--- src/rtl/regincr_sched_pkg.sv ---
// Shared types and constants for the round-robin scheduled +1 incrementer.
package regincr_sched_pkg;

  localparam int unsigned DEF_NBITS = 8;
  localparam int unsigned DEF_CBITS = 3;

  typedef logic [1:0] state_t;
  localparam state_t IDLE = 2'd0;
  localparam state_t CALC = 2'd1;
  localparam state_t DONE = 2'd2;

  localparam logic REQ0 = 1'b0;
  localparam logic REQ1 = 1'b1;

  // Request message is {count, data}: data occupies the low NBITS bits.
  localparam int unsigned DATA_LSB = 0;

  function automatic int unsigned count_lsb(input int unsigned nbits);
    return nbits;
  endfunction

endpackage

--- src/rtl/regincr_dp.sv ---
// Working register with parallel load and +1 increment (modulo 2^NBITS).
module regincr_dp
  import regincr_sched_pkg::*;
#(
  parameter int unsigned NBITS = DEF_NBITS
) (
  input  logic             clk,
  input  logic             reset,
  input  logic             load,
  input  logic             incr,
  input  logic [NBITS-1:0] load_data,
  output logic [NBITS-1:0] out
);

  logic [NBITS-1:0] work_q;

  // Load has priority; the two are never requested together by the scheduler.
  always_ff @(posedge clk) begin
    if (reset)     work_q <= '0;
    else if (load) work_q <= load_data;
    else if (incr) work_q <= work_q + NBITS'(1);
  end

  assign out = work_q;

endmodule

--- src/rtl/regincr_rr_sched.sv ---
// Two requesters share one registered incrementer; round-robin grant,
// one transaction in flight, response routed back to the originator.
module regincr_rr_sched
  import regincr_sched_pkg::*;
#(
  parameter int unsigned NBITS = DEF_NBITS,
  parameter int unsigned CBITS = DEF_CBITS
) (
  input  logic                   clk,
  input  logic                   reset,

  input  logic                   req0_val,
  output logic                   req0_rdy,
  input  logic [CBITS+NBITS-1:0] req0_msg,
  output logic                   resp0_val,
  input  logic                   resp0_rdy,
  output logic [NBITS-1:0]       resp0_msg,

  input  logic                   req1_val,
  output logic                   req1_rdy,
  input  logic [CBITS+NBITS-1:0] req1_msg,
  output logic                   resp1_val,
  input  logic                   resp1_rdy,
  output logic [NBITS-1:0]       resp1_msg
);

  localparam int unsigned MBITS   = CBITS + NBITS;
  localparam int unsigned CNT_LSB = count_lsb(NBITS);

  state_t           state_q, state_d;
  logic [CBITS-1:0] counter_q;
  logic             owner_q;
  logic             rr_ptr_q;

  logic             grant;
  logic [MBITS-1:0] grant_msg;
  logic [NBITS-1:0] grant_data;
  logic [CBITS-1:0] grant_cnt;
  logic             fire;
  logic             resp_ack;
  logic [NBITS-1:0] work;

  // Arbitration: a lone requester wins, the pointer breaks ties.
  always_comb begin
    grant = REQ0;
    if (req0_val && req1_val) grant = rr_ptr_q;
    else if (req1_val)        grant = REQ1;
    grant_msg  = (grant == REQ1) ? req1_msg : req0_msg;
    grant_data = grant_msg[DATA_LSB +: NBITS];
    grant_cnt  = grant_msg[CNT_LSB +: CBITS];
    resp_ack   = (owner_q == REQ1) ? resp1_rdy : resp0_rdy;
  end

  always_ff @(posedge clk) begin
    if (reset) state_q <= IDLE;
    else       state_q <= state_d;
  end

  // Next state and handshake outputs; everything is forced low while in reset.
  always_comb begin
    state_d   = state_q;
    fire      = 1'b0;
    req0_rdy  = 1'b0;
    req1_rdy  = 1'b0;
    resp0_val = 1'b0;
    resp1_val = 1'b0;
    resp0_msg = '0;
    resp1_msg = '0;
    case (state_q)
      IDLE: begin
        if (!reset) begin
          req0_rdy = req0_val && (grant == REQ0);
          req1_rdy = req1_val && (grant == REQ1);
          fire     = req0_val || req1_val;
        end
        if (fire) state_d = (grant_cnt != '0) ? CALC : DONE;
      end
      CALC: begin
        if (counter_q == CBITS'(1)) state_d = DONE;
      end
      DONE: begin
        if (!reset) begin
          resp0_val = (owner_q == REQ0);
          resp1_val = (owner_q == REQ1);
          resp0_msg = (owner_q == REQ0) ? work : '0;
          resp1_msg = (owner_q == REQ1) ? work : '0;
        end
        if (resp_ack) state_d = IDLE;
      end
      default: state_d = IDLE;
    endcase
  end

  always_ff @(posedge clk) begin
    if (reset) begin
      counter_q <= '0;
      owner_q   <= REQ0;
      rr_ptr_q  <= REQ0;
    end else if (fire) begin
      counter_q <= grant_cnt;
      owner_q   <= grant;
      rr_ptr_q  <= ~grant;
    end else if (state_q == CALC) begin
      counter_q <= counter_q - CBITS'(1);
    end
  end

  regincr_dp #(.NBITS(NBITS)) u_dp (
    .clk       (clk),
    .reset     (reset),
    .load      (fire),
    .incr      (state_q == CALC),
    .load_data (grant_data),
    .out       (work)
  );

endmodule

--- config.mk ---
export PLATFORM = asap7
export DESIGN_NAME = regincr_rr_sched
export DESIGN_NICKNAME = d
export VERILOG_FILES = /design/src/rtl/regincr_sched_pkg.sv /design/src/rtl/regincr_dp.sv /design/src/rtl/regincr_rr_sched.sv
export SDC_FILE = /design/constraint.sdc
export NUM_CORES = 1
export LEC_CHECK = 0
export BUFFER_PORTS_ARGS = -buffer_cell BUFx4_ASAP7_75t_R
export CORE_MARGIN = 1
export CORE_UTILIZATION = 50
export CORNER = WC
export CTS_BUF_LIST = BUFx16f_ASAP7_75t_R
export CTS_CLUSTER_SIZE = 25
export DETAILED_ROUTE_END_ITERATION = 6
export HOLD_SLACK_MARGIN = 10.0
export PLACE_DENSITY = 0.91
export SETUP_SLACK_MARGIN = 5.0
export SLEW_MARGIN = 30
export SYNTH_ARGS = -nofsm -noshare
export SYNTH_HDL_FRONTEND = slang
export SYNTH_SLANG_ARGS = --single-unit
--- constraint.sdc ---
# times in ps, capacitances in fF
create_clock -name clk -period 600 [get_ports clk]
set_clock_uncertainty 10 [all_clocks]
set_input_delay 60 -clock clk [delete_from_list [all_inputs] [get_ports clk]]
set_output_delay 60 -clock clk [all_outputs]
set_load 1 [all_outputs]
==> results of run 1 <==
## worst max-delay path, cell delays in order (launching register included)
cell and delay, ps:
DFFHQNx1 108, NAND2x1 36, OR3x1 115, OA211x2 102
AO221x1 47, OA211x2 53
## stage by stage
stage                     utilization (%)  total power, uW  area, um^2  cells  worst slack (ps)
final                                67.7             93.9        22.6    222               118
after detailed placement             64.7             57.0        21.6    218               125
after global routing                 67.7             96.2        22.6    222               107
after global placement               64.7             56.2        21.6    218               134
after floorplan                         -             53.8        17.6    152               159
after CTS                            67.7             93.9        22.6    222               119
## synth_stat cells
master	instances	area (um^2)
AND5x1	1	0.117
AO22x1	3	0.394
NOR2x1	20	1.75
NAND3x1	1	0.160
BUFx6f	4	0.583
OAI21x1	3	0.350
AOI211x1	2	0.350
BUFx4f	1	0.117
OR4x1	2	0.204
AOI21x1	1	0.117
OA21x2	4	0.408
BUFx3	3	0.262
BUFx2	15	1.09
OA211x2	16	1.87
XNOR2x2	1	0.160
OR2x2	5	0.437
AO21x1	4	0.350
XOR2x2	1	0.160
AO32x1	1	0.117
AO222x2	3	0.525
AO221x1	4	0.583
OR3x1	6	0.525
AND2x2	1	0.0875
OR5x1	1	0.117
AND3x1	6	0.525
INVx1	13	0.569
NAND2x1	15	1.31
DFFHQNx1	15	4.37
## power by group through the flow
stage	clock network, uW	registers [uW]	logic, uW
6_report	37.3	31.6	25.0
5_1_grt	38.3	31.9	26.0
4_1_cts	37.3	31.6	25.0
3_5_place_dp	0	32.1	24.9
3_3_place_gp	0	31.9	24.2
2_1_floorplan	0	30.8	22.9
## cell families (layout without fill, tap and decap cells)
logic type,after synthesis,in the layout,share of synthesized area [%]
flops,15,15,24.8
simple gates,58,58,29.7
buf+inv,36,64,14.9
compound gates,41,41,28.7
xor+xnor,2,2,1.82
## final timing paths
path | start | end | slack (ps) | depth (start not counted)
max | state_q[1]$_SDFFE_PP0P_ | u_dp.out[1]$_SDFFE_PP0P_ | 118 | 5
min | reset | owner_q$_SDFFE_PP0P_ | 40 | 2
max reg2reg | state_q[1]$_SDFFE_PP0P_ | u_dp.out[1]$_SDFFE_PP0P_ | 118 | 5
min reg2reg | owner_q$_SDFFE_PP0P_ | owner_q$_SDFFE_PP0P_ | 88 | 1
## final cells by class
class	instances	area share, %
Clock buffer	3	4.26
Multi-Input combinational cell	101	47.0
Sequential cell	15	19.4
Clock inverter	1	0.258
Tap cell	42	5.42
Timing Repair Buffer	47	21.2
Inverter	13	2.52
## state kept, by name (all words and copies together) (netlist names)
signal,flops
rr_ptr_q,1
counter_q,3
owner_q,1
state_q,2
u_dp.out,8
## metal layers
metal | global-route usage [%] | wire length, um | vias to the layer above
M7 | 0 | 0 | -
M6 | 0 | 0 | 0
M5 | 2.00 | 15 | 0
M4 | 3.65 | 49 | 22
M3 | 18.6 | 203 | 106
M2 | 13.4 | 117 | 755
M1 | - | - | 579
==> qor.csv, run 1 <==
metric,value,unit
GPL Wtd Cong,0.464,
"commonest non-fill, non-tap cell in the layout",BUFx4,
"Reg clk slew, reported paths",13,ps
Die ar.,63.0,um^2
Worst-Margin Slew,204,ps
Pint,69.3,uW
Lkg Pwr,0.319,uW
CP arrival,514,ps
CTS resizes,0,
max-slew violations,0,
most frequent cells in the layout,"BUFx4, NOR2x1, OA211x2",
multi-input logic area,10.6,um^2
total setup buffers inserted after CTS,0,
Root Driver,BUFx16f,
Setup crit end kind,register,
vias,1462,
drc violations,0,
wire length per cell,1.73,um
Tmin final,482,ps
Die Wd,7.94,um
nets,209,
number of diodes,0,
final setup fails,0,
worst-skew pair later-pin latency,49,ps
clock share of power,39.7,%
mean post-synth cell area,0.116,um^2
Reg area,4.37,um^2
Layout area overhead,28.3,%
worst-path fanout max,19,
via density per instance,6.59,
clk buf depth,2,
first-pass GRT wire length,616,um
final hold violations,0,
total grt overflow,0,
Ys Warns,1,
Num CTS Buffers,3,
die height,7.94,um
run status,"complete, no violations",
clk sinks,15,
fillers,161,
Yosys reg bits,15,
# rows,21,
Power Density,4150,nW/um^2
vias in the first global route,1498,
post-synthesis sequential area ratio,24.8,%
initial DRC count,13,
setup TNS,0,ps
worst setup path class,reg2reg,
io pins,48,
core box area,33.4,um^2
share of cells above drive strength 1,45.6,%
Netlist Area Pre-Place,17.6,um^2
Fmax achieved,2070,MHz
Netlist cell types,28,
switching share of power,25.8,%
Hold Slack,39.7,ps
final wirelength,385,um
largest net degree at the start of global routing,20,
Mapped Cells,152,
maxcap violations,0,
DP HPWL,314,um
VDD IR max,3400,uV
hold_buf cts,0,
GR Util All Layers,7.80,%
syn_nets,180,
First-pass DRT Iterations,2,
Comb pwr share,26.6,%
CP startpoint kind,register,
post-route ant nets,0,
H-tree depth,1,
Slew headroom,36.3,%
Hold Crit Class,in2reg,
P_sw,24.3,uW
Flop pwr share,33.7,%
RSZ-0062 raised after global routing,no,
CTS tree,done,
fin crit share,80.4,%
Worst Path Required,631,ps
Initial Util,52.8,%
I/O Buffers,47,
Power figures use the tool's default switching activity.
==> run 2, diff against run 1 <==
Settings changed: ABC_AREA set to 1, CORE_UTILIZATION 50 to 46, PLACE_DENSITY 0.91 to 0.88.
Clock period 600 ps to 400 ps, I/O delays scaled along.
==> run 2 against run 1 <==
Global-route usage decreased by 0.17 points. Hold slack got worse by 12 ps. Count of clock-buffer cells in the layout is the same. Final area up 12%. Register-to-register slack worse by 88 ps. Critical path depth up 1. Critical path type is now reg2out. Critical endpoint is now resp0_msg[0].
==> qor.csv, run 2 <==
metric,value,unit,change
Worst-Margin Slew,99.8,ps,was 204 ps
dpl ws,23.1,ps,was 125 ps
Reg area,4.37,um^2,unchanged
Placed Cells,252,,was 218
Hold Slack,27.3,ps,was 39.7 ps
H-tree depth,1,,unchanged
Comb pwr share,34.9,%,was 26.6%
routed wl M3,175,um,was 203 um
multi-input logic area,11.7,um^2,was 10.6 um^2
Synth top area share,24.4,%,was 24.8%
R2R Path End,u_dp.out[7]$_SDFFE_PP0P_,,was u_dp.out[1]$_SDFFE_PP0P_
initial DRC count,29,,was 13
most numerous cell in the Yosys netlist,INVx1,,was NOR2x1
vias,1517,,was 1462
setup TNS,0,ps,unchanged
core box area,36.9,um^2,was 33.4 um^2
M4 WL post-DR,51,um,was 49 um
DP HPWL,301,um,was 314 um
Die Wd,8.24,um,was 7.94 um
first-pass GRT wire length,658,um,was 616 um
Slew headroom,68.8,%,was 36.3%
Flop pwr share,30.2,%,was 33.7%
maxcap violations,0,,unchanged
final std cells w/o fill,261,,was 222
setup ws final,17.1,ps,was 118 ps
worst setup path class,reg2out,,was reg2reg
Num CTS Buffers,3,,unchanged
wire length per cell,1.46,um,was 1.73 um
Crit path max-delay family,simple AND/OR/NAND/NOR gates,,was compound AO/OA/AOI/OAI gates
Power Density,6290,nW/um^2,was 4150 nW/um^2
P_sw,48.7,uW,was 24.3 uW
run status,"complete, no violations",,unchanged
Worst path max stage delay,75,ps,was 115 ps
most frequent cells in the layout,"BUFx4, INVx1, AND2x2",,"was BUFx4, NOR2x1, OA211x2"
Tmin final,383,ps,
First-pass DRT Iterations,2,,unchanged
CTS tree,done,,unchanged
I/O Buffers,47,,unchanged
Netlist Area Pre-Place,17.9,um^2,was 17.6 um^2
Die ar.,67.9,um^2,was 63.0 um^2
Yosys reg bits,15,,unchanged
fillers,175,,was 161
Initial Util,48.6,%,was 52.8%
die height,8.24,um,was 7.94 um
Worst Setup EP,resp0_msg[0],,was u_dp.out[1]$_SDFFE_PP0P_
# rows,22,,was 21
CP startpoint kind,register,,unchanged
clock share of power,34.9,%,was 39.7%
worst-skew pair later-pin latency,49,ps,about the same
clk buf depth,2,,unchanged
mean post-synth cell area,0.111,um^2,was 0.116 um^2
CP max-delay cell,DFFHQNx1,,was OR3x1
share of cells above drive strength 1,47.0,%,was 45.6%
"top cells by count, synth","INVx1, AND2x2, AOI21x1",,"was NOR2x1, OA211x2, BUFx2, DFFHQNx1, NAND2x1"
number of diodes,0,,unchanged
final hold violations,0,,unchanged
R2R depth,7,,was 5
"commonest non-fill, non-tap cell in the layout",BUFx4,,unchanged
Hold Crit Class,in2reg,,unchanged
ys async rst share,0,%,unchanged
CP Depth,6,,was 5
max FFs per register,8,,unchanged
post-route ant nets,0,,unchanged
max-slew violations,0,,unchanged
GR Util All Layers,7.63,%,was 7.80%
CP arrival,333,ps,was 514 ps
CP Cell Sequence,"BUFx2, NAND2x1, INVx1, AND3x2, AND2x2, BUFx4",,"was NAND2x1, OR3x1, OA211x2, AO221x1, OA211x2"
Worst Path Required,350,ps,was 631 ps
final wirelength,381,um,was 385 um
RSZ-0062 raised after global routing,yes,,was no
WL M2,133,um,was 117 um
total grt overflow,0,,unchanged
hold_buf cts,0,,unchanged
Fmax achieved,2610,MHz,
Netlist cell types,24,,was 28
crit path from,state_q[0]$_SDFFE_PP0P_,,was state_q[1]$_SDFFE_PP0P_
Lkg Pwr,0.374,uW,was 0.319 uW
drc violations,0,,unchanged
vias in the first global route,1494,,was 1498
Layout area overhead,41.4,%,was 28.3%
Ys Warns,1,,unchanged
r2r setup slk,30,ps,was 118 ps
worst reg2reg startpoint,state_q[1]$_SDFFE_PP0P_,,unchanged
largest net degree at the start of global routing,13,,was 20
switching share of power,30.6,%,was 25.8%
Mapped Cells,161,,was 152
dominant synthesized flop cell,DFFHQNx1,,unchanged
GPL Wtd Cong,0.481,,was 0.464
Pint,110,uW,was 69.3 uW
Setup crit end kind,output port,,was register
post-synthesis sequential area ratio,24.4,%,was 24.8%
syn_nets,189,,was 180
"Reg clk slew, reported paths",13,ps,about the same
nets,246,,was 209
io pins,48,,unchanged
worst-path fanout max,9,,was 19
Root Driver,BUFx16f,,unchanged
"area leader, netlist",DFFHQNx1,,unchanged
fin crit share,95.7,%,
CP bufs+invs,3,,was 0
VDD IR max,2720,uV,was 3400 uV
via density per instance,5.81,,was 6.59
final setup fails,0,,unchanged
largest cells by area after synthesis,"DFFHQNx1, AOI21x1, AND2x2, AO21x1, NAND2x1",,"was DFFHQNx1, OA211x2, NOR2x1, NAND2x1, BUFx2"
clk sinks,15,,unchanged
## run 2: layout make-up
cell class	instances	area share, %
clock buffer	3	3.80
clock inverter	1	0.173
inverter	29	5.52
multi-input combinational	112	46.1
sequential	15	17.3
tap	44	5.06
timing repair buffer	57	22.1
## run 2: how the worst min path moves through the flow
stage	startpoint	to	slack, ps	cells past startpoint
after floorplan	req1_msg[5]	u_dp.out[5]$_SDFFE_PP0P_	40	2
after global placement	req1_msg[3]	u_dp.out[3]$_SDFFE_PP0P_	80	3
after detailed placement	req1_msg[5]	u_dp.out[5]$_SDFFE_PP0P_	80	3
after CTS	req1_msg[1]	u_dp.out[1]$_SDFFE_PP0P_	27	3
after global routing	req1_msg[1]	u_dp.out[1]$_SDFFE_PP0P_	29	3
final	req1_msg[1]	u_dp.out[1]$_SDFFE_PP0P_	27	3
## run 2: cells by family (layout without fill, tap and decap cells)
logic type | count (synthesis) | count (layout) | share of synthesized area, %
compound gates | 54 | 54 | 33.4
xor+xnor | 2 | 2 | 1.79
buf+inv | 34 | 90 | 10.7
flops | 15 | 15 | 24.4
simple gates | 56 | 56 | 29.8
## run 2: worst reg2reg max path: stages, from the launching register on
cell and delay (ps):
DFFHQNx1 76, AND2x2 47, NAND2x2 58, NOR2x2 38, BUFx2 58, AND2x4 41, NOR2x1 19, AOI21x1 17
## run 2: power groups by stage
stage / clock network, uW / logic, uW / registers (uW)
2_1_floorplan: 0 / 41.3 / 49.5
6_report: 55.6 / 55.7 / 48.1
3_3_place_gp: 0 / 53.3 / 49.1
5_1_grt: 57.3 / 58.6 / 48.5
3_5_place_dp: 0 / 53.6 / 49.1
4_1_cts: 55.7 / 55.0 / 48.5
## run 2: through the flow
stage          area, um^2  utilization [%]  total power [uW]
2_1_floorplan        17.9                -              90.8
3_3_place_gp         23.9             64.7               102
3_5_place_dp         23.9             64.7               103
4_1_cts              25.3             68.5               159
5_1_grt              25.4             68.7               164
6_report             25.4             68.7               159
## run 2: timing repair
item / in CTS / in global routing
setup buffers: 4 / 1
pin swaps: 2 / 0
resized for setup: 2 / 0
endpoints found under the hold margin: 0 / 0
cloned: 0 / 0
endpoints found under the setup margin: 18 / 2
## run 2: metal layers
| layer | vias up | share of wire (%) | track usage, % |
|---|---|---|---|
| M1 | 633 | - | - |
| M3 | 104 | 46 | 14.6 |
| M5 | 0 | 5.2 | 2.90 |
| M6 | 0 | 0 | 0 |
| M7 | - | 0 | 0 |
| M2 | 758 | 35 | 16.6 |
| M4 | 22 | 13 | 3.26 |
==> run 3, diff against run 2 <==
Settings changed: CTS_BUF_LIST BUFx16f_ASAP7_75t_R to not set.
==> run 3 against run 2 <==
Critical path depth did not move. Via count rose by 8.0%. Final area rose by 5.3%. Largest power group unchanged. Highest routed layer unchanged.
==> qor.csv, run 3 (synthesis gave the netlist of run 2 again) <==
metric,value,unit,change
hold wc startpoint,req0_msg[9],,was req1_msg[1]
Die ar.,67.9,um^2,unchanged
R2R Path End,u_dp.out[7]$_SDFFE_PP0P_,,unchanged
number of diodes,0,,unchanged
DP HPWL,301,um,unchanged
First-pass DRT Iterations,3,,was 2
Root Driver,BUFx2,,was BUFx16f
CP max-delay cell,DFFHQNx1,,unchanged
first-pass GRT wire length,666,um,was 658 um
die height,8.24,um,unchanged
clk buf depth,2,,unchanged
cell area after layout,26.7,um^2,was 25.4 um^2
Tmin final,395,ps,was 383 ps
dpl ws,23.1,ps,unchanged
Lkg Pwr,0.396,uW,was 0.374 uW
CP Cell Sequence,"BUFx3, NAND2x2, INVx3, AND3x4, AND2x2, BUFx4",,"was BUFx2, NAND2x1, INVx1, AND3x2, AND2x2, BUFx4"
P_sw,47.8,uW,was 48.7 uW
CTS tree,done,,unchanged
initial DRC count,21,,was 29
max FFs per register,8,,unchanged
CP startpoint kind,register,,unchanged
fillers,163,,was 175
final core area utilization,72.4,%,was 68.7%
setup ws final,4.70,ps,was 17.1 ps
CP bufs+invs,3,,unchanged
switching share of power,37.2,%,was 30.6%
GR Util All Layers,7.68,%,was 7.63%
share of cells above drive strength 1,52.6,%,was 47.0%
I/O Buffers,47,,unchanged
total grt overflow,0,,unchanged
R2R depth,8,,was 7
final std cells w/o fill,278,,was 261
vias,1638,,was 1517
clock share of power,14.8,%,was 34.9%
Num CTS Buffers,3,,unchanged
nets,263,,was 246
Total Power,128,uW,was 159 uW
"commonest non-fill, non-tap cell in the layout",BUFx4,,unchanged
hold path endpoint,counter_q[1]$_SDFFE_PP0P_,,was u_dp.out[1]$_SDFFE_PP0P_
drc violations,0,,unchanged
worst-path fanout max,5,,was 9
wire length per cell,1.47,um,was 1.46 um
hold path cells,3,,unchanged
vias in the first global route,1531,,was 1494
Layout area overhead,48.9,%,was 41.4%
Slew headroom,68.4,%,was 68.8%
post-route ant nets,0,,unchanged
worst-skew pair later-pin latency,64,ps,was 49 ps
Power Density,4810,nW/um^2,was 6290 nW/um^2
RSZ-0062 raised after global routing,yes,,unchanged
placed cell areas,23.9,um^2,unchanged
clk sinks,15,,unchanged
Worst path max stage delay,86,ps,was 75 ps
Hold Crit Class,in2reg,,unchanged
max-slew violations,0,,unchanged
Die Wd,8.24,um,unchanged
final setup fails,0,,unchanged
via density per instance,5.89,,was 5.81
final hold violations,0,,unchanged
most frequent cells in the layout,"BUFx4, BUFx2, INVx1",,"was BUFx4, INVx1, AND2x2"
core box area,36.9,um^2,unchanged
largest net degree at the start of global routing,13,,unchanged
H-tree depth,1,,unchanged
GPL Wtd Cong,0.481,,unchanged
r2r setup slk,15,ps,was 30 ps
"Reg clk slew, reported paths",42,ps,was 13 ps
Pint,80.2,uW,was 110 uW
final wirelength,408,um,was 381 um
io pins,48,,unchanged
CP arrival,345,ps,was 333 ps
Initial Util,48.6,%,unchanged
Crit path max-delay family,simple AND/OR/NAND/NOR gates,,unchanged
worst reg2reg startpoint,rr_ptr_q$_SDFFE_PP0P_,,was state_q[1]$_SDFFE_PP0P_
Worst-Margin Slew,101,ps,was 99.8 ps
# rows,22,,unchanged
Placed Cells,252,,unchanged
fin crit share,98.8,%,was 95.7%
Comb pwr share,48.2,%,was 34.9%
worst setup path class,reg2out,,unchanged
Worst Path Required,350,ps,about the same
Setup crit end kind,output port,,unchanged
Fmax achieved,2530,MHz,was 2610 MHz
Flop pwr share,37.0,%,was 30.2%
run status,"complete, no violations",,unchanged
VDD IR max,1760,uV,was 2720 uV
maxcap violations,0,,unchanged
run 3: changes by cell type in the layout (fill, tap and decap cells not counted), moves of 2 or more:
| cell | previous run | this run |
|---|---|---|
| BUFx4f | 0 | 6 |
| AND2x2 | 20 | 14 |
| BUFx4 | 47 | 41 |
| AND2x4 | 1 | 7 |
| INVx3 | 3 | 6 |
| BUFx2 | 8 | 27 |
| INVx1 | 24 | 21 |
| AND3x4 | 0 | 2 |
| BUFx16f | 3 | 0 |
run 3: routing by layer:
metal / track usage [%] / part of all wire, % / wire [um] / up-vias
M4: 3.01 / 12 / 50 / 20
M5: 3.03 / 4.7 / 19 / 0
M2: 16.2 / 33 / 136 / 844
M3: 15.2 / 49 / 201 / 103
M1: - / - / - / 671
M7: 0 / 0 / 0 / -
M6: 0 / 0 / 0 / 0
run 3: power by group through the flow:
stage               logic [uW]  registers [uW]  clock network [uW]
floorplan                 41.3            49.5                   0
global placement          53.3            49.1                   0
detailed placement        53.6            49.1                   0
CTS                       57.2            47.9                19.0
global route              64.9            47.9                20.0
finish                    61.9            47.6                19.0
run 3: area by class of cell:
cell class              instances  area (um^2)  area share, %
clock buffers                   4        0.292           1.09
inverters                      29         1.47           5.51
multi-input cells             114         12.5           46.8
flip-flops and latches         15         4.37           16.4
well taps                      44         1.28           4.80
repair buffers                 72         6.79           25.4
run 3: per-stage QoR:
stage | setup TNS [ps] | hold slack, ps
floorplan | 0 | 39.6
finish | 0 | 21.6
CTS | 0 | 20.9
detailed placement | 0 | 80.3
global placement | 0 | 79.7
global route | -22.7 | 24.9
run 3: worst max-delay path by stage:
| stage | depth (start not counted) | start | end | slack [ps] |
|---|---|---|---|---|
| 2_1_floorplan | 8 | u_dp.out[0]$_SDFFE_PP0P_ | u_dp.out[7]$_SDFFE_PP0P_ | 27 |
| 3_3_place_gp | 8 | u_dp.out[1]$_SDFFE_PP0P_ | u_dp.out[7]$_SDFFE_PP0P_ | 23 |
| 3_5_place_dp | 8 | u_dp.out[1]$_SDFFE_PP0P_ | u_dp.out[7]$_SDFFE_PP0P_ | 23 |
| 4_1_cts | 4 | state_q[1]$_SDFFE_PP0P_ | req0_rdy | 3 |
| 5_1_grt | 6 | state_q[0]$_SDFFE_PP0P_ | resp1_msg[5] | -6 |
| 6_report | 6 | state_q[0]$_SDFFE_PP0P_ | resp1_msg[5] | 5 |
run 3: tightest hold or removal path: cells and delay by family:
kind	cells	cell delay (ps)
AO/OA/AOI/OAI	2	45
buffers and inverters	1	34
run 3: what timing repair did:
item,CTS,global route
setup endpoints to repair,20,23
endpoints found under the hold margin,5,0
setup buffers,2,8
hold buffers,10,0
pin swaps,5,3
gates resized for setup,8,15
cloned,1,1
